## config.mk

```make
export PLATFORM = ihp-sg13g2
export DESIGN_NAME = code_loader
export DESIGN_NICKNAME = d
export VERILOG_FILES = /design/src/rtl/code_loader_pkg.sv /design/src/rtl/code_loader_byte_to_word_packer.sv /design/src/rtl/code_loader.sv
export SDC_FILE = /design/constraint.sdc
export NUM_CORES = 1
export LEC_CHECK = 0
export ABC_AREA = 0
export BUFFER_PORTS_ARGS = -buffer_cell sg13g2_buf_2
export CAP_MARGIN = 20
export CORE_UTILIZATION = 36
export DETAILED_ROUTE_END_ITERATION = 16
export PLACE_DENSITY_LB_ADDON = 0.3
export SLEW_MARGIN = 25
export SYNTH_ARGS = -nofsm -noshare
export SYNTH_HDL_FRONTEND = slang
export SYNTH_SLANG_ARGS = --single-unit
```

## constraint.sdc

```tcl
create_clock -name clk -period 2.3 [get_ports clk]
set_clock_uncertainty 0.05 [all_clocks]
set_input_delay 0.575 -clock clk [delete_from_list [all_inputs] [get_ports clk]]
set_output_delay 0.575 -clock clk [all_outputs]
set_load 0.1 [all_outputs]
```

## src/rtl/code_loader_pkg.sv

```systemverilog
// Shared constants and state encoding for the boot-time code loader.
package code_loader_pkg;

  typedef logic [2:0] state_t;

  localparam state_t S_LEN  = 3'd0;
  localparam state_t S_DATA = 3'd1;
  localparam state_t S_CHK  = 3'd2;
  localparam state_t S_ACK  = 3'd3;
  localparam state_t S_NAK  = 3'd4;
  localparam state_t S_DONE = 3'd5;
  localparam state_t S_ERR  = 3'd6;

  localparam logic [7:0] ACK_DEFAULT = 8'hAA;
  localparam logic [7:0] NAK_DEFAULT = 8'h55;

  localparam int BIDX_W = 2;

endpackage

```

## src/rtl/code_loader_byte_to_word_packer.sv

```systemverilog
// Big-endian byte-to-word packer: word_valid pulses combinationally with the
// 4th byte, and word presents the fully assembled value in that same cycle.
module byte_to_word_packer
  import code_loader_pkg::*;
(
  input  logic        clk,
  input  logic        rst,
  input  logic        in_valid,
  input  logic [7:0]  in_data,
  output logic [31:0] word,
  output logic        word_valid
);

  logic [BIDX_W-1:0] idx;
  logic [23:0]       sh;

  assign word       = {sh, in_data};
  assign word_valid = in_valid && (idx == {BIDX_W{1'b1}});

  always_ff @(posedge clk) begin
    if (rst) begin
      idx <= '0;
      sh  <= '0;
    end else if (in_valid) begin
      idx <= idx + 1'b1;
      sh  <= {sh[15:0], in_data};
    end
  end

endmodule

```

## src/rtl/code_loader.sv

```systemverilog
// Boot loader: length header, data words into code memory, then ACK/NAK to host.
// Optional trailing XOR checksum byte enabled by CODE_LOADER_CHECKSUM_EN.
module code_loader
  import code_loader_pkg::*;
#(
  parameter int unsigned CODE_SIZE = 32767,
  parameter logic [31:0] BASE_ADDR = 32'd0,
  parameter logic [7:0]  ACK_BYTE  = ACK_DEFAULT,
  parameter logic [7:0]  NAK_BYTE  = NAK_DEFAULT
) (
  input  logic        clk,
  input  logic        rst,
  input  logic        rx_valid,
  input  logic [7:0]  rx_data,
  output logic        mem_we,
  output logic [31:0] mem_w_addr,
  output logic [31:0] mem_w_data,
  output logic        tx_valid,
  output logic [7:0]  tx_data,
  input  logic        tx_ready,
  output logic        cpu_hold,
  output logic        load_done,
  output logic        load_err
);

  localparam logic [31:0] MAX_WORDS = 32'(CODE_SIZE) + 32'd1 - BASE_ADDR;

`ifdef CODE_LOADER_CHECKSUM_EN
  localparam state_t S_POST_DATA = S_CHK;
  logic [7:0] chk;
`else
  localparam state_t S_POST_DATA = S_ACK;
`endif

  state_t      state;
  logic [31:0] len;
  logic [31:0] word_cnt;
  logic        pk_in_valid;
  logic        pk_valid;
  logic [31:0] pk_word;

  // One packer serves header and data: its index is back at 0 after the header.
  assign pk_in_valid = rx_valid && (state == S_LEN || state == S_DATA);

  byte_to_word_packer u_pack (
    .clk        (clk),
    .rst        (rst),
    .in_valid   (pk_in_valid),
    .in_data    (rx_data),
    .word       (pk_word),
    .word_valid (pk_valid)
  );

  always_ff @(posedge clk) begin
    if (rst) begin
      state      <= S_LEN;
      len        <= '0;
      word_cnt   <= '0;
      mem_we     <= 1'b0;
      mem_w_addr <= BASE_ADDR;
      mem_w_data <= '0;
      load_err   <= 1'b0;
`ifdef CODE_LOADER_CHECKSUM_EN
      chk        <= '0;
`endif
    end else begin
      mem_we <= 1'b0;
      case (state)
        S_LEN: if (pk_valid) begin
          len      <= pk_word;
          word_cnt <= '0;
          if (pk_word == 32'd0) state <= S_POST_DATA;
          else if (pk_word > MAX_WORDS) begin
            load_err <= 1'b1;
            state    <= S_NAK;
          end else state <= S_DATA;
        end
        S_DATA: begin
`ifdef CODE_LOADER_CHECKSUM_EN
          if (rx_valid) chk <= chk ^ rx_data;
`endif
          if (pk_valid) begin
            mem_we     <= 1'b1;
            mem_w_addr <= BASE_ADDR + word_cnt;
            mem_w_data <= pk_word;
            word_cnt   <= word_cnt + 32'd1;
            if (word_cnt == len - 32'd1) state <= S_POST_DATA;
          end
        end
`ifdef CODE_LOADER_CHECKSUM_EN
        S_CHK: if (rx_valid) begin
          if (rx_data == chk) state <= S_ACK;
          else begin
            load_err <= 1'b1;
            state    <= S_NAK;
          end
        end
`endif
        S_ACK: if (tx_ready) state <= S_DONE;
        S_NAK: if (tx_ready) state <= S_ERR;
        default: ;
      endcase
    end
  end

  always_comb begin
    tx_data = 8'h00;
    if (state == S_ACK) tx_data = ACK_BYTE;
    else if (state == S_NAK) tx_data = NAK_BYTE;
  end

  assign tx_valid  = (state == S_ACK) || (state == S_NAK);
  assign cpu_hold  = (state != S_DONE);
  assign load_done = (state == S_DONE);

endmodule

```

==> flow_summary.ini <==
[setup_path]
crit_type = register to output pin
end_kind = output pin
cp_data_arrival_time_ps = 1330
startpoint_kind_of_the_worst_setup_timing_path = register
cp_data_required_time_ps = 1670
cp_max_fo = 8

[cts]
tritoncts_clock_tree = built
quantity_of_hold_fixing_buffers_added_after_cts = 0
root_buffer = buf_8
cts_buffers = 49
clock_sink_count = 159
clock_latency_ps = 370
cts-resized-gates = 0
cts.repair_timing.setup_buffer_count = 0
cts.path.max_buffers = 3
clkSlewWorstSetupHoldPaths_ps = 30
cts.htree.levels = 5

[floorplanning]
coreArea_mm2 = 0.0421
initial_core_util_pct = 36.6
tap_cells = 0
floorplan.die.width_um = 242
dieArea_mm2 = 0.0585
fp.dieH_um = 242
io_pins = 89
rows = 54

[grt]
track_usage_pct = 7.34
grt_pass1_wl_um = 50100
grt_pass1_vias = 7558
grt_max_degree = 17
grt_antenna_before_repair = 0
grt.overflow.total = 0

[power]
leakage_nw = 1540
swShare_pct = 15.7
pwr_dens_mw_per_mm2 = 377
comb_power_share_pct = 2.8
power.internal_mw = 5.90
switchingPower_mw = 1.10
worst_vdd_rail_ir_drop_mv = 16.0
pwr-share-clk_pct = 43.0
p_seq_share_pct = 54.2
power.total_mw = 7.00

[cells_and_area]
syn2layout_area_growth_pct = 20.4
antenna_cells_inserted = 0
utilization_pct = 44.1
filler_free_cell_count_of_the_finished_design = 1282
drive_gt1_share_pct = 11.8
nNetsFinal = 1295
layout.cells.most_common_list = 233 x nand2_1, 159 x dfrbpq_1, 159 x tiehi, 157 x a21oi_1, 89 x buf_2
final.fill_count = 2647
final_common_cell = nand2_1

[placement]
placement.io_buffers = 88
hpwlAfterDp_um = 24400
finalWeightedCongestion = 0.515
place_inst = 1232

[detailed_routing]
drt-wirelength-per-cell_um = 24.5
first_pass_iters = 4
route.vias.total = 7256
drt.antenna.violating_nets = 0
drt-vias-per-instance = 5.66
initial_drt_markers = 355
drc_violations_left = 0
wirelength_um = 31400

[sta]
timing.final.hold_violations = 0
max_freq_ghz = 0.510
slew_worst_pin_ps = 287
min_period_ps = 1960
rsz0062_at_grt = no
slew_headroom_pct = 88.5
final-max-slew-violation-count = 0
timing.setup.tns_ps = 0
max_fanout_violation_count = 1
final-setup-viol-count = 0
layout_worst_path_cycle_share_pct = 85.2

[outcome]
outcome = finished, violations left
violations = max-fanout violations

[logic_synthesis]
synthesized_area_fraction_occupied_by_ao_oa_aoi_and_oai_cells_pct = 15.0
yosysWarnings = 1
synth_sequential_area_ratio_pct = 50.5
combinational_family_with_the_most_area_after_synthesis = simple AND/OR/NAND/NOR gates
postSynthAreaPerCell_um2 = 15.3
post_synth_xor_area_fraction_pct = 2.92
synthCells = 1005
synth_cell_type_count = 36
synth_seq_cells = 159
synth_simple_gate_area_share_pct = 23.3
synth_area_mm2 = 0.0154
multiplexer_share_of_the_synthesized_area_pct = 0.706

[min_path]
min-delay-path-class = register to register

[run]
drv.max_cap_violation_count = 0
cells by family after synthesis:
family	Yosys count
AO/OA/AOI/OAI	246
XOR/XNOR	31
buffers and inverters	138
flip-flops	159
multiplexers	6
other	1
AND/OR/NAND/NOR	424
state kept, by name (all words and copies together) (netlist names):
name,count
len,32
load_err,1
mem_w_addr,32
mem_w_data,32
mem_we,1
state,3
u_pack.idx,2
u_pack.sh,24
word_cnt,32
cell usage after synthesis:
| library cell | instances | share of area (%) |
|---|---|---|
| a21o_1 | 11 | 0.91 |
| a21oi_1 | 157 | 9.2 |
| a21oi_2 | 1 | 0.094 |
| a221oi_1 | 4 | 0.38 |
| a22oi_1 | 4 | 0.28 |
| and2_1 | 9 | 0.53 |
| and3_1 | 2 | 0.16 |
| and4_1 | 5 | 0.47 |
| buf_1 | 80 | 3.8 |
| buf_2 | 17 | 1.0 |
| buf_4 | 6 | 0.56 |
| buf_8 | 8 | 1.2 |
| dfrbpq_1 | 159 | 51 |
| inv_1 | 27 | 0.95 |
| mux2_1 | 6 | 0.71 |
| nand2_1 | 233 | 11 |
| nand2_2 | 1 | 0.071 |
| nand2b_1 | 12 | 0.71 |
| nand3_1 | 18 | 1.1 |
| nand3b_1 | 7 | 0.58 |
| nand4_1 | 21 | 1.5 |
| nor2_1 | 46 | 2.2 |
| nor2_2 | 1 | 0.071 |
| nor2b_1 | 5 | 0.29 |
| nor2b_2 | 1 | 0.082 |
| nor3_1 | 21 | 1.2 |
| nor3_2 | 2 | 0.21 |
| nor4_1 | 22 | 1.6 |
| nor4_2 | 4 | 0.56 |
| o21ai_1 | 69 | 4.1 |
| or2_1 | 4 | 0.24 |
| or3_1 | 3 | 0.25 |
| or4_1 | 7 | 0.66 |
| tiehi | 1 | 0.047 |
| xnor2_1 | 16 | 1.5 |
| xor2_1 | 15 | 1.4 |
power by group through the flow:
stage,logic [mW],clock network [mW],registers (mW)
finish,0.195,3.01,3.79
global placement,0.191,0,3.83
CTS,0.192,3.05,3.79
global route,0.222,3.18,3.80
detailed placement,0.192,0,3.83
floorplan,0.146,0,3.81
metal layers:
metal	wire length, um	global-route usage (%)
Metal2	16900	18.3
Metal5	0	0
Metal4	619	0
Metal3	13900	11.7
cell type report:
type,count,area (um2),share of cell area [%]
clock inverter,1,5.44,0.0293
multi-input combinational,707,6460,34.8
inverter,27,147,0.792
tie,159,1150,6.22
timing repair buffer,180,1500,8.07
sequential,159,7790,42.0
clock buffer,49,1500,8.10
through the flow:
stage	instance area, um2	hold slack [ps]	setup WS (ps)
4_1_cts	18600	248	303
6_report	18600	244	340
5_1_grt	18600	252	190
3_5_place_dp	17100	238	212
3_3_place_gp	17100	237	247
2_1_floorplan	16600	243	44.0
final timing paths:
kind / start / end / slack (ps) / cells past startpoint
setup / recovery: state[0] / load_done / 340 / 5
hold / removal: mem_w_addr[26] / mem_w_addr[26] / 240 / 2
setup reg to reg: len[10] / state[1] / 380 / 9
hold reg to reg: mem_w_addr[26] / mem_w_addr[26] / 240 / 2
worst max-delay path, stage by stage (launching register included):
cell      delay, ps
dfrbpq_1        240
buf_1           170
buf_1           190
nand2_1         100
inv_1            40
buf_2           210
Note: power is estimated with default switching activity, not from simulation.
